===== src/rtl/machine_pkg.sv =====
// Shared definitions for the four-machine request side.
// Holds machine count, per-machine FSM state encoding and default widths.
package machine_pkg;

    localparam int NUM_MACH  = 4;
    localparam int DEF_CNT_W = 8;
    localparam int DEF_PRE_W = 8;

    typedef enum logic [1:0] {
        IDLE = 2'd0,
        REQ  = 2'd1,
        RUN  = 2'd2,
        HOLD = 2'd3
    } mach_state_t;

endpackage


===== src/rtl/machine_job_fsm.sv =====
// One machine's job sequencer: IDLE/REQ/RUN/HOLD plus remaining-cycle count.
// Ports: clk, rst_n, start, abort, dur, c (grant) in; m, busy, done,
//        preempt_pulse (RUN->HOLD this cycle), err_pulse (grant while idle) out.
module machine_job_fsm
    import machine_pkg::*;
#(
    parameter int CNT_W = DEF_CNT_W
) (
    input  logic             clk,
    input  logic             rst_n,
    input  logic             start,
    input  logic             abort,
    input  logic [CNT_W-1:0] dur,
    input  logic             c,
    output logic             m,
    output logic             busy,
    output logic             done,
    output logic             preempt_pulse,
    output logic             err_pulse
);

    mach_state_t      state_q, state_d;
    logic [CNT_W-1:0] rem_q, rem_d;
    logic             done_q, done_d;

    always_ff @(posedge clk or negedge rst_n) begin
        if (!rst_n) begin
            state_q <= IDLE;
            rem_q   <= '0;
            done_q  <= 1'b0;
        end else begin
            state_q <= state_d;
            rem_q   <= rem_d;
            done_q  <= done_d;
        end
    end

    always_comb begin
        state_d       = state_q;
        rem_d         = rem_q;
        done_d        = 1'b0;
        preempt_pulse = 1'b0;
        unique case (state_q)
            IDLE: begin
                // abort in the same cycle suppresses the start
                if (start && !abort && dur != '0) begin
                    state_d = REQ;
                    rem_d   = dur;
                end
            end
            REQ, RUN, HOLD: begin
                if (abort) begin
                    // abort beats a grant; the granted cycle is not counted
                    state_d = IDLE;
                    rem_d   = '0;
                end else if (c) begin
                    if (rem_q == CNT_W'(1)) begin
                        state_d = IDLE;
                        rem_d   = '0;
                        done_d  = 1'b1;
                    end else begin
                        state_d = RUN;
                        rem_d   = rem_q - CNT_W'(1);
                    end
                end else if (state_q == RUN) begin
                    state_d       = HOLD;
                    preempt_pulse = 1'b1;
                end
            end
        endcase
    end

    assign m         = (state_q != IDLE);
    assign busy      = m;
    assign done      = done_q;
    assign err_pulse = c && (state_q == IDLE);

endmodule


===== src/rtl/machine_requester.sv =====
// Request side of the four-machine power-allocation interface.
// In: clk, rst_n, start[3:0], abort[3:0], dur, c[3:0] (grants).
// Out: m[3:0] requests, busy[3:0], done[3:0], sticky err, saturating preempts.
module machine_requester
    import machine_pkg::*;
#(
    parameter int CNT_W = DEF_CNT_W,
    parameter int PRE_W = DEF_PRE_W
) (
    input  logic                clk,
    input  logic                rst_n,
    input  logic [NUM_MACH-1:0] start,
    input  logic [NUM_MACH-1:0] abort,
    input  logic [CNT_W-1:0]    dur,
    input  logic [NUM_MACH-1:0] c,
    output logic [NUM_MACH-1:0] m,
    output logic [NUM_MACH-1:0] busy,
    output logic [NUM_MACH-1:0] done,
    output logic                err,
    output logic [PRE_W-1:0]    preempts
);

    logic [NUM_MACH-1:0] pre_pulse;
    logic [NUM_MACH-1:0] err_pulse;

    for (genvar i = 0; i < NUM_MACH; i++) begin : g_mach
        machine_job_fsm #(
            .CNT_W(CNT_W)
        ) u_fsm (
            .clk          (clk),
            .rst_n        (rst_n),
            .start        (start[i]),
            .abort        (abort[i]),
            .dur          (dur),
            .c            (c[i]),
            .m            (m[i]),
            .busy         (busy[i]),
            .done         (done[i]),
            .preempt_pulse(pre_pulse[i]),
            .err_pulse    (err_pulse[i])
        );
    end

    logic             err_q, err_d;
    logic [PRE_W-1:0] pre_q, pre_d;
    logic [2:0]       n_pre;
    logic [PRE_W:0]   pre_sum;

    always_ff @(posedge clk or negedge rst_n) begin
        if (!rst_n) begin
            err_q <= 1'b0;
            pre_q <= '0;
        end else begin
            err_q <= err_d;
            pre_q <= pre_d;
        end
    end

    always_comb begin
        n_pre = '0;
        for (int i = 0; i < NUM_MACH; i++) begin
            n_pre = n_pre + 3'(pre_pulse[i]);
        end
        // one spare bit catches the carry for saturation
        pre_sum = {1'b0, pre_q} + (PRE_W+1)'(n_pre);
        pre_d   = pre_sum[PRE_W] ? '1 : pre_sum[PRE_W-1:0];
        err_d   = err_q | (|err_pulse);
    end

    assign err      = err_q;
    assign preempts = pre_q;

endmodule


===== config.mk =====
export PLATFORM = ihp-sg13g2
export DESIGN_NAME = machine_requester
export DESIGN_NICKNAME = d
export VERILOG_FILES = /design/src/rtl/machine_pkg.sv /design/src/rtl/machine_job_fsm.sv /design/src/rtl/machine_requester.sv
export SDC_FILE = /design/constraint.sdc
export NUM_CORES = 1
export LEC_CHECK = 0
export CAP_MARGIN = 20
export CORE_MARGIN = 20
export CORE_UTILIZATION = 60
export CTS_CLUSTER_DIAMETER = 80
export DETAILED_ROUTE_END_ITERATION = 10
export DONT_BUFFER_PORTS = 1
export PLACE_DENSITY = 0.9
export SYNTH_ARGS = -nofsm -noshare
export SYNTH_HDL_FRONTEND = slang
export SYNTH_SLANG_ARGS = --single-unit

===== constraint.sdc =====
create_clock -name clk -period 3.64 [get_ports clk]
set_clock_uncertainty 0.05 [all_clocks]
set_input_delay 0.546 -clock clk [delete_from_list [all_inputs] [get_ports clk]]
set_output_delay 0.546 -clock clk [all_outputs]
set_load 0.01 [all_outputs]

# Yosys cells after proc, flatten, opt, wreduce, memory -nomap -nowiden

Index checks and enable logic that the tools add are counted.

Add/sub/neg operators: 8
Reduce and logical (&&, ||, !) cells: 38
Bitwise operators: 1
Equal/unequal tests: 28
Multiplexer cells: 77

Operators by type and width:

| cell                | number |
|---|---|
| $mux 8              | 17 |
| $pmux 8 s2          | 4 |
| $mux 2              | 20 |
| $eq 8x1->1 const B  | 4 |
| $mux 1              | 32 |
| $sub 8x1->8 const B | 4 |
| $eq 2x2->1 const B  | 8 |
| $ne 4x3->1 const B  | 4 |
| $pmux 2 s2          | 4 |
| $reduce_and 2->1    | 8 |
| $logic_and 1x1->1   | 12 |
| $ne 3x3->1 const B  | 4 |
| $reduce_or 3->1     | 4 |
| $add 8x3->9         | 1 |
| $eq 2x1->1 const B  | 4 |
| $logic_not 2->1     | 4 |
| $ne 2x1->1 const B  | 4 |
| $reduce_bool 2->1   | 4 |
| $reduce_bool 8->1   | 1 |
| $logic_not 1->1     | 4 |
| $reduce_or 4->1     | 1 |
| $add 2x1->3         | 1 |
| $add 3x1->3         | 1 |
| $add 1x1->2         | 1 |
| $or 1x1->1          | 1 |

Flip-flop bits (word level): 53
Logic and storage cells: 166
Bits of input ports: 22

# Logic depth before layout (Yosys ltp)

Gate-level depths: netlist (run 1).

Depth after elaboration: 10
Depth in mapped cells: 9

# Cells and area by module

A second synthesis (run 1) with hierarchy kept.

Cell total of the unflattened synthesis: 395
Area, all modules: 5,850.5 um^2

Modules (own cells, without submodules):

| module                                | instances | area an instance (um^2) | cells each |
|---|---|---|---|
| machine_job_fsm (g_mach[0].u_fsm ...) | 3         | 1,228.1                 | 84 |
| machine_job_fsm (g_mach[3].u_fsm)     | 1         | 1,202.7                 | 83 |
| machine_requester                     | 1         | 963.4                   | 60 |

# Worst setup path before layout (run 1)

No wires, ideal clock.

Kind: input to register
From: input port abort[3]
To: register pre_q[4] (netlist: preempts[4])
Slack: 2,023 ps
Setup time: 122 ps
Data arrival time: 1,445 ps
Data required time: 3,468 ps
Stages: 6
Cell sequence: nor2_2 > nand4_1 > nand4_1 > nand4_1 > a21oi_1 > mux2_1

Longest elaborated chain between the ends: 5

RTL lines:

| item                   | line                    | text |
|---|---|---|
| start: declaration     | machine_requester.sv:13 | `input logic [NUM_MACH-1:0] abort,` |
| $mux 1                 | machine_job_fsm.sv:52   | `if (abort) begin` |
| $mux 1                 | machine_job_fsm.sv:43   | `unique case (state_q)` |
| $add 3x1->3            | machine_requester.sv:62 | `n_pre = n_pre + 3'(pre_pulse[i]);` |
| $add 8x3->9            | machine_requester.sv:65 | `pre_sum = {1'b0, pre_q} + (PRE_W+1)'(n_pre);` |
| $mux 8                 | machine_requester.sv:66 | `pre_d = pre_sum[PRE_W] ? '1 : pre_sum[PRE_W-1:0];` |
| via pre_d[4]           | machine_requester.sv:45 | `logic [PRE_W-1:0] pre_q, pre_d;` |
| end signal: assignment | machine_requester.sv:55 | `pre_q <= pre_d;` |
| end: declaration       | machine_requester.sv:45 |  |

The timed path passes the listed nets, and every way through them passes these cells.
A chain may end at the register's enable or synchronous reset.

# Worst setup path after layout (run 1)

From: input port dur[1]
To: register g_mach[3].u_fsm.rem_q[0]

Longest elaborated chain between the ends: 4

RTL lines:

| item                              | line                    | text |
|---|---|---|
| start: declaration                | machine_requester.sv:14 | `input logic [CNT_W-1:0] dur,` |
| $reduce_bool 8->1                 | machine_job_fsm.sv:46   | `if (start && !abort && dur != '0) begin` |
| $logic_and 1x1->1                 | machine_job_fsm.sv:46   |  |
| $ne 2x1->1 (no source line)       | -                       |  |
| $reduce_and 2->1 (no source line) | -                       |  |
| end signal: assignment            | machine_job_fsm.sv:33   | `rem_q <= rem_d;` |
| end: declaration                  | machine_job_fsm.sv:23   | `logic [CNT_W-1:0] rem_q, rem_d;` |

No other way between the ends.

==> flow_metrics.tcl, run 1 <==
set metrics [dict create \
    end_kind "register" \
    start_util_pct 62.1 \
    stdcell_count 390 \
    p_leak_nw 238 \
    rrSetupSlack_ns 2.13 \
    p_switching_mw 0.377 \
    taps 0 \
    ir_drop_mv 3.96 \
    min_path_cells 2 \
    portBuffers 0 \
    finalSetupViolCount 0 \
    vias 2890 \
    grt_max_degree 54 \
    ys_ff_latch 53 \
    ys_types 30 \
    area_growth_pct 1.08 \
    insertion_delay_ns 0.24 \
    cts_max_level 3 \
    powerDensity_nw_per_um2 267 \
    critPathLaunchType "primary input" \
    die_y_um 137 \
    metal3_length_mm 4.50 \
    clock-root-buffer "buf_4" \
    reg2reg_depth 7 \
    grt_util_all_layers_pct 7.76 \
    p_int_mw 1.16 \
    status "finished, final reports clean" \
    coreArea_um2 9160 \
    place_area_um2 5600 \
    worstPathRequired_ns 3.70 \
    avgSynthCellArea_um2 14.7 \
    min_period_ns 1.64 \
    wl_metal2_mm 5.57 \
    slew_violations 0 \
    antenna_found_initial 0 \
    grt_first_pass_wirelength_mm 16.7 \
    routed_wl_mm 10.8 \
    ios 43 \
    die_x_um 137 \
    hold_class "register to register" \
    final.period_utilization_pct 45.0 \
    wl_per_cell_um 27.6 \
    cts_tree "done" \
    power_frac_clock_pct 14.3 \
    drv_cap 0 \
    nNetsFinal 411 \
    rr_endpoint "g_mach[3].u_fsm.rem_q[3]$_DFFE_PN0P_" \
    hpwl_mm 8.18 \
    worstPathMaxFanout 8 \
    clock_sinks 53 \
    most-common-layout-cells "59 x o21ai_1, 53 x dfrbpq_1, 52 x nor2_1" \
    dieArea_um2 18900 \
    netlist_area_um2 5690 \
    final_core_util_pct 62.8 \
    postCtsSetupBuffers 0 \
    grt.overflow.total 0 \
    rows 25 \
    fmax_mhz 610 \
    cts_buffer_depth 2 \
    ys_warn_count 1 \
    firstDrtPassIters 4 \
    place_congestion 0.504 \
    hold_viol 0 \
    nFillCells 477 \
    setup_ws_ns 2.00 \
    place_ws_ns 1.79 \
    final_antenna_net_count 0 \
    worst_pin_slew_ns 0.346 \
    cts_made_buffers 9 \
    diodes 0 \
    slew_headroom_pct 86.2 \
    hold_path.startpoint "g_mach[0].u_fsm.rem_q[5]$_DFFE_PN0P_" \
    cp.arrival_ns 1.70 \
    drc 0 \
    drv_fanout 0 \
    hold_end "g_mach[0].u_fsm.rem_q[5]$_DFFE_PN0P_" \
    yosysSeqAreaShare_pct 45.6 \
    cts_resized 0 \
    path_class "primary input to register" \
    swShare_pct 24.5 \
    total_power_mw 1.54 \
    clk_pin_slew_ns 0.05 \
    mostFrequentLayoutCell "o21ai_1" \
    r2r-start "g_mach[3].u_fsm.state_q[0]$_DFFE_PN0P_" \
    cts_hold_buf 0 \
    drt_iter0_drc 248 \
    synth_fp_nets 410 \
    seq_power_share_pct 67.1 \
    hold_ws_ns 0.251 \
    rsz0062_at_grt "false" \
    pwr-share-comb_pct 18.7 \
    dr_wl_metal4_um 709 \
    grt_pass1_vias 2641 \
    finalSetupTns_ns 0 \
    viasPerCell 7.41 \
    synth_cells 388 \
    layout-drive-gt1-share_pct 4.87 \
    dp.cells 378 \
    post-route-cell-area_um2 5750 \
]
critical path, cell delays in order:
cell      delay [ns]
nor4_1          0.18
nand2_2         0.18
and4_1          0.18
nor2_1          0.25
buf_1           0.21
a221oi_1        0.07
a21oi_1         0.08
state kept, by name, summed over array words and instances (netlist names):
signal / cells
g_mach.u_fsm.rem_q: 32
g_mach.u_fsm.state_q: 8
preempts: 8
g_mach.u_fsm.done: 4
err: 1
cells by family (layout without fill, tap and decap cells):
family                 count (synthesis)  count (layout)  synth area share, %
AND/OR/NAND/NOR                      157             157                 24.8
multiplexers                           5               5                 1.59
buffers and inverters                 47              49                 5.55
XOR/XNOR                               4               4                 1.02
AO/OA/AOI/OAI                        122             122                 21.4
flip-flops                            53              53                 45.6
cell usage after synthesis:
cell | n | area (um^2)
nand4_1 | 7 | 76.2
nor2b_1 | 11 | 99.8
and3_1 | 5 | 63.5
a21oi_1 | 21 | 191
dfrbpq_1 | 53 | 2600
and4_1 | 3 | 43.5
a21oi_2 | 1 | 14.5
nor2_1 | 52 | 377
nor3_1 | 9 | 81.6
buf_2 | 7 | 63.5
buf_1 | 19 | 138
xnor2_1 | 4 | 58.1
nor4_1 | 6 | 65.3
and2_1 | 8 | 72.6
nor2b_2 | 3 | 38.1
or3_1 | 1 | 12.7
a221oi_1 | 6 | 87.1
mux2_1 | 5 | 90.7
nand3_1 | 11 | 99.8
or2_1 | 9 | 81.6
or4_1 | 1 | 14.5
nand2_2 | 2 | 21.8
o21ai_1 | 59 | 535
nor2_2 | 4 | 43.5
a22oi_1 | 30 | 325
nand2b_1 | 3 | 27.2
inv_1 | 21 | 114
nand2_1 | 16 | 116
nand3b_1 | 6 | 76.2
a21o_1 | 5 | 63.5
metal layers:
layer | part of all wire [%] | vias to the layer above | global-route usage [%]
Metal1 | - | 1424 | -
Metal2 | 52 | 1319 | 20.9
Metal5 | 0 | - | 0
Metal4 | 6.6 | 0 | 0.319
Metal3 | 42 | 147 | 11.1
layout make-up:
cell class | instances | area [um^2] | area share, %
Multi-Input combinational cell | 288 | 2780 | 48.3
Timing Repair Buffer | 16 | 116 | 2.02
Clock buffer | 9 | 131 | 2.27
Sequential cell | 53 | 2600 | 45.1
Clock inverter | 3 | 16.3 | 0.284
Inverter | 21 | 114 | 1.99
power by group through the flow:
| stage | registers, mW | logic [mW] | clock network (mW) |
|---|---|---|---|
| detailed placement | 1.04 | 0.281 | 0 |
| global route | 1.04 | 0.317 | 0.245 |
| floorplan | 1.02 | 0.232 | 0 |
| CTS | 1.03 | 0.281 | 0.223 |
| finish | 1.03 | 0.287 | 0.219 |
| global placement | 1.04 | 0.267 | 0 |
worst max path at each step:
| stage | startpoint | to | cells past startpoint |
|---|---|---|---|
| after floorplan | abort[3] | preempts[4]$_DFF_PN0_ | 6 |
| after global placement | dur[5] | g_mach[3].u_fsm.rem_q[0]$_DFFE_PN0P_ | 7 |
| after detailed placement | dur[5] | g_mach[3].u_fsm.rem_q[0]$_DFFE_PN0P_ | 7 |
| after CTS | g_mach[3].u_fsm.state_q[0]$_DFFE_PN0P_ | m[3] | 3 |
| after global routing | g_mach[3].u_fsm.state_q[0]$_DFFE_PN0P_ | busy[3] | 3 |
| final | dur[1] | g_mach[3].u_fsm.rem_q[0]$_DFFE_PN0P_ | 7 |
Power figures use the tool's default switching activity.
==> run 2, diff against run 1 <==
==> constraint.sdc (replaced) <==
create_clock -name clk -period 1.7 [get_ports clk]
set_clock_uncertainty 0.05 [all_clocks]
set_input_delay 0.255 -clock clk [delete_from_list [all_inputs] [get_ports clk]]
set_output_delay 0.255 -clock clk [all_outputs]
set_load 0.01 [all_outputs]
==> run 2 against run 1 <==
Count of clock-buffer cells in the layout unchanged. Combinational power up 110%. Sequential power up 110%. Flip-flop and latch count unchanged. Die area unchanged. Critical path depth unchanged. Critical path type is now register to register. Final cell count up 1.5%. Highest routed layer unchanged.
==> flow_metrics.tcl, run 2 (same netlist as run 1, synthesis figures left out) <==
set metrics [dict create \
    status "finished, final reports clean" \
    rr_endpoint "preempts[5]$_DFF_PN0_" \
    grt.overflow.total 0 \
    post-route-cell-area_um2 5830 \
    slowest_stage "nand4_1" \
    place_ws_ns 0.166 \
    viasPerCell 7.46 \
    start_util_pct 62.1 \
    wl_per_cell_um 27.7 \
    fmax_mhz 643 \
    ios 43 \
    clock-root-buffer "buf_4" \
    cts_made_buffers 9 \
    slew_violations 0 \
    place_area_um2 5630 \
    nNetsFinal 417 \
    grt_first_pass_wirelength_mm 16.9 \
    insertion_delay_ns 0.23 \
    ir_drop_mv 6.72 \
    area_growth_pct 2.39 \
    hold_class "primary input to register" \
    taps 0 \
    setup_ws_ns 0.146 \
    slew_headroom_pct 83.7 \
    rrSetupSlack_ns 0.15 \
    postCtsSetupBuffers 0 \
    grt_max_degree 54 \
    drv_cap 0 \
    cts_tree "done" \
    finalSetupViolCount 0 \
    worstPathMaxFanout 7 \
    drv_fanout 0 \
    firstDrtPassIters 4 \
    place_congestion 0.502 \
    rows 25 \
    final.period_utilization_pct 91.4 \
    worst_pin_slew_ns 0.409 \
    mostFrequentLayoutCell "o21ai_1" \
    worstPathRequired_ns 1.76 \
    grt_util_all_layers_pct 7.69 \
    startpoint "g_mach[1].u_fsm.state_q[1]$_DFFE_PN0P_" \
    clk_pin_slew_ns 0.05 \
    path_class "register to register" \
    cp.arrival_ns 1.62 \
    dieArea_um2 18900 \
    final_antenna_net_count 0 \
    portBuffers 0 \
    clock_sinks 53 \
    path_cells "nor2b_1 -> nand2_2 -> buf_1 -> nand3_1 -> nand4_1 -> a21oi_1 -> mux2_1" \
    largest_reg_flops 32 \
    r2r-start "g_mach[1].u_fsm.state_q[1]$_DFFE_PN0P_" \
    grt_pass1_vias 2696 \
    dp.cells 381 \
    cp-endpoint "preempts[5]$_DFF_PN0_" \
    die_y_um 137 \
    cts_buffer_depth 2 \
    largest-register "g_mach.u_fsm.rem_q" \
    drc 0 \
    reg2reg_depth 7 \
    drt_iter0_drc 280 \
    vias 2954 \
    critPathLaunchType "register" \
    die_x_um 137 \
    nFillCells 478 \
    most-common-layout-cells "59 x o21ai_1, 53 x dfrbpq_1, 52 x nor2_1" \
    diodes 0 \
    rsz0062_at_grt "false" \
    p_leak_nw 232 \
    min_period_ns 1.55 \
    end_kind "register" \
    hold_viol 0 \
    cts_max_level 3 \
    powerDensity_nw_per_um2 565 \
    total_power_mw 3.29 \
    routed_wl_mm 11.0 \
    layout-drive-gt1-share_pct 5.30 \
    slowest_delay_ns 0.30 \
    hpwl_mm 8.21 \
    finalSetupTns_ns 0 \
    antenna_found_initial 0 \
    coreArea_um2 9160 \
    stdcell_count 396 \
]
[run 2: cell count changes in the layout (fill, tap and decap cells not counted), sizes merged]
cell / before / now
buf: 25 / 28
dlygate4sd3: 0 / 3
[run 2: worst min path at each step]
| stage | start | to | slack, ns | cells past startpoint |
|---|---|---|---|---|
| 6_report | abort[3] | g_mach[3].u_fsm.state_q[0]$_DFFE_PN0P_ | 0.03 | 1 |
| 5_1_grt | abort[3] | g_mach[3].u_fsm.state_q[0]$_DFFE_PN0P_ | 0.002 | 1 |
| 4_1_cts | abort[1] | g_mach[1].u_fsm.state_q[1]$_DFFE_PN0P_ | 0.01 | 1 |
| 3_5_place_dp | g_mach[2].u_fsm.rem_q[5]$_DFFE_PN0P_ | g_mach[2].u_fsm.rem_q[5]$_DFFE_PN0P_ | 0.24 | 2 |
| 3_3_place_gp | g_mach[0].u_fsm.rem_q[5]$_DFFE_PN0P_ | g_mach[0].u_fsm.rem_q[5]$_DFFE_PN0P_ | 0.23 | 2 |
| 2_1_floorplan | g_mach[1].u_fsm.rem_q[4]$_DFFE_PN0P_ | g_mach[1].u_fsm.rem_q[4]$_DFFE_PN0P_ | 0.22 | 2 |
[run 2: power breakdown]
group          internal, mW  switching, mW
logic                 0.239          0.375
clock network         0.201          0.267
registers              2.05          0.162
total                  2.49          0.805
[run 2: what timing repair did]
action                                 in CTS  in global routing
endpoints found under the hold margin       0                  4
hold buffers                                0                  3
gates resized for setup                     0                  0
[run 2: per-stage QoR]
step,utilization (%),hold WS (ns)
after floorplan,-,0.219
after global placement,61.4,0.231
after detailed placement,61.4,0.237
after CTS,63.0,0.0128
after global routing,63.6,0.00229
final,63.6,0.0269
[run 2: layer usage]
metal	GRT usage [%]	vias up	wire length [um]
Metal1	-	1429	-
Metal4	0.0245	0	593
Metal2	19.9	1389	5580
Metal5	0	-	0
Metal3	11.8	136	4800
[run 2: final cells by class]
type	count	area, um^2	share of cell area [%]
clock inverter	3	16.3	0.280
inverter	21	114	1.96
clock buffer	9	131	2.24
sequential	53	2600	44.6
timing repair buffer	22	191	3.27
multi-input combinational	288	2780	47.7
[run 2: critical path, delay by kind of cell, from the launching register on]
family / cells / cell delay [ns]
buffers and inverters: 1 / 0.14
DFF: 1 / 0.22
AOI/OAI and AO/OA: 1 / 0.16
muxes: 1 / 0.18
and+or+nand+nor: 4 / 0.68
==> run 3, diff against run 2 <==
--- a/config.mk
+++ b/config.mk
@@ -5,6 +5,7 @@
 export SDC_FILE = /design/constraint.sdc
 export NUM_CORES = 1
 export LEC_CHECK = 0
+export ABC_AREA = 1
 export CAP_MARGIN = 20
 export CORE_MARGIN = 20
 export CORE_UTILIZATION = 60
==> run 3 against run 2 <==
Utilization is 2.1 points higher. Routed wire length decreased by 9.1%. Critical path depth is 6 higher. Sequential power up 20%. Clock power down 2%. Register-to-register slack got worse by 0.06 ns. Critical path type unchanged.
==> flow_metrics.tcl, run 3 <==
set metrics [dict create \
    status "finished, final reports clean" \
    clock_sinks 53 \
    wl_per_cell_um 24.0 \
    firstDrtPassIters 4 \
    setup_ws_ns 0.0833 \
    slew_headroom_pct 89.0 \
    dieArea_um2 18600 \
    critPathLaunchType "register" \
    ys_types 28 \
    r2r-start "g_mach[0].u_fsm.state_q[1]$_DFFE_PN0P_" \
    final.period_utilization_pct 95.1 \
    synth_cells 402 \
    crit_top_cell "nor2_2" \
    ys.flop_type "dfrbpq_1" \
    hold_class "primary input to register" \
    insertion_delay_ns 0.23 \
    avgSynthCellArea_um2 13.8 \
    metal3_length_mm 4.28 \
    path_cells "inv_1 -> nor2_2 -> nand3_1 -> inv_1 -> a21oi_1 -> xnor2_1 -> nor2b_2 -> nor2b_2 -> nor2_2 -> nand3_1 -> nor2_2 -> nand2_1 -> o21ai_1" \
    cts_max_level 3 \
    synthTopCellsByArea "dfrbpq_1 47%, o21ai_1 8.2%, nand2_1 7.1%" \
    hold_ws_ns 0.0544 \
    nNetsFinal 436 \
    worst_pin_slew_ns 0.275 \
    ios 43 \
    p_leak_nw 215 \
    grt_util_all_layers_pct 7.54 \
    rsz0062_at_grt "false" \
    grt_first_pass_wirelength_mm 15.6 \
    dp.cells 399 \
    place_ws_ns 0.000672 \
    path_class "register to register" \
    area_growth_pct 2.90 \
    nFillCells 426 \
    finalSetupViolCount 0 \
    drv_cap 0 \
    cts_buffer_depth 2 \
    dr_wl_metal4_um 621 \
    die_x_um 136 \
    post-route-cell-area_um2 5720 \
    reg2reg_depth 13 \
    portBuffers 0 \
    grt.overflow.total 0 \
    viasPerCell 6.44 \
    vias 2671 \
    final_antenna_net_count 0 \
    multi_input_area_um2 2480 \
    largest-register "g_mach.u_fsm.rem_q" \
    ys_ff_latch 53 \
    slowest_stage "dfrbpq_1" \
    ir_drop_mv 5.03 \
    yosys.area.top_type "dfrbpq_1" \
    layout-drive-gt1-share_pct 6.51 \
    hpwl_mm 7.57 \
    finalSetupTns_ns 0 \
    rrSetupSlack_ns 0.08 \
    clock-root-buffer "buf_4" \
    synth_fp_nets 424 \
    worstPathRequired_ns 1.75 \
    wl_metal2_mm 5.08 \
    synth_compound_area_share_pct 18.0 \
    start_util_pct 63.8 \
    synthMuxAreaShare_pct 0.326 \
    powerDensity_nw_per_um2 802 \
    largest_reg_flops 32 \
    synthMostInstantiatedCell "inv_1" \
    drv_fanout 0 \
    synth_comb_area_leader "simple AND/OR/NAND/NOR gates" \
    fmax_mhz 619 \
    min_period_ns 1.62 \
    taps 0 \
    yosys.area_share.simple_pct 23.1 \
    stdcell_count 415 \
    routed_wl_mm 9.98 \
    place_congestion 0.478 \
    slowest_delay_ns 0.21 \
    total_power_mw 4.59 \
    die_y_um 136 \
    rr_endpoint "preempts[6]$_DFF_PN0_" \
    cp.arrival_ns 1.67 \
    grt_max_degree 54 \
    hold_path.startpoint "c[0]" \
    yosysSeqAreaShare_pct 46.7 \
    most-common-layout-cells "67 x inv_1, 54 x nand2_1, 52 x dfrbpq_1" \
    netlist_area_um2 5560 \
    cp.depth 13 \
    grt_pass1_vias 2554 \
    hold_viol 0 \
    ys_warn_count 1 \
    diodes 0 \
    slew_violations 0 \
    cts_made_buffers 9 \
    mostFrequentLayoutCell "inv_1" \
    drc 0 \
    antenna_found_initial 0 \
    drt_iter0_drc 147 \
    startpoint "g_mach[0].u_fsm.state_q[1]$_DFFE_PN0P_" \
    ys_top_cells_by_count "64 x inv_1, 54 x nand2_1, 53 x dfrbpq_1" \
    cts_tree "done" \
    end_kind "register" \
    worstPathMaxFanout 3 \
    coreArea_um2 8710 \
    netlist.area_leader.share_pct 46.7 \
    cp_top_family "simple AND/OR/NAND/NOR gates" \
    synth-xor-area-share_pct 3.13 \
    cp-endpoint "preempts[6]$_DFF_PN0_" \
    cp.buffers_inverters 2 \
    final_core_util_pct 65.7 \
    register_area_um2 2600 \
    place_area_um2 5540 \
    clk_pin_slew_ns 0.05 \
    rows 24 \
]
[run 3: cell count changes after synthesis, moves of 6 or more]
cell and delta:
nand2_1 +38, buf_2 -6, xnor2_1 +7, or2_1 -9, inv_1 +43, a22oi_1 -12, o21ai_1 -9, nor2_1 -15
[run 3: per-layer routing]
metal	vias to the layer above	share of wire, %	global-route usage (%)
Metal1	1386	-	-
Metal2	1194	51	19.4
Metal3	91	43	11.7
Metal4	0	6.2	0
Metal5	-	0	0
[run 3: layout make-up]
class                   count  area share [%]
clock buffers               9            2.28
inverters                  64            6.09
repair buffers             19            2.54
multi-input cells         267            43.4
flip-flops and latches     53            45.4
clock inverters             3           0.285
[run 3: worst min-delay path by stage]
stage / to / cells after the start
CTS: g_mach[0].u_fsm.state_q[0]$_DFFE_PN0P_ / 1
floorplan: g_mach[0].u_fsm.rem_q[7]$_DFFE_PN0P_ / 2
global placement: g_mach[0].u_fsm.rem_q[7]$_DFFE_PN0P_ / 2
finish: g_mach[0].u_fsm.state_q[0]$_DFFE_PN0P_ / 1
detailed placement: g_mach[0].u_fsm.rem_q[7]$_DFFE_PN0P_ / 2
global route: g_mach[0].u_fsm.state_q[0]$_DFFE_PN0P_ / 1
[run 3: cells by family (layout without fill, tap and decap cells)]
logic type | Yosys count | in the layout
AND/OR/NAND/NOR | 152 | 152
multiplexers | 1 | 1
flip-flops | 53 | 53
AO/OA/AOI/OAI | 102 | 102
XOR/XNOR | 12 | 12
buffers and inverters | 82 | 95
[run 3: report_power, final]
group	switching, mW	internal [mW]
sequential	0.272	2.38
clock	0.256	0.201
combinational	0.941	0.544
total	1.47	3.12
[run 3: timing repair]
| action | CTS | global route |
|---|---|---|
| endpoints found under the setup margin | 0 | 8 |
| hold buffers | 0 | 0 |
| setup buffers | 0 | 4 |
| gates resized for setup | 0 | 1 |
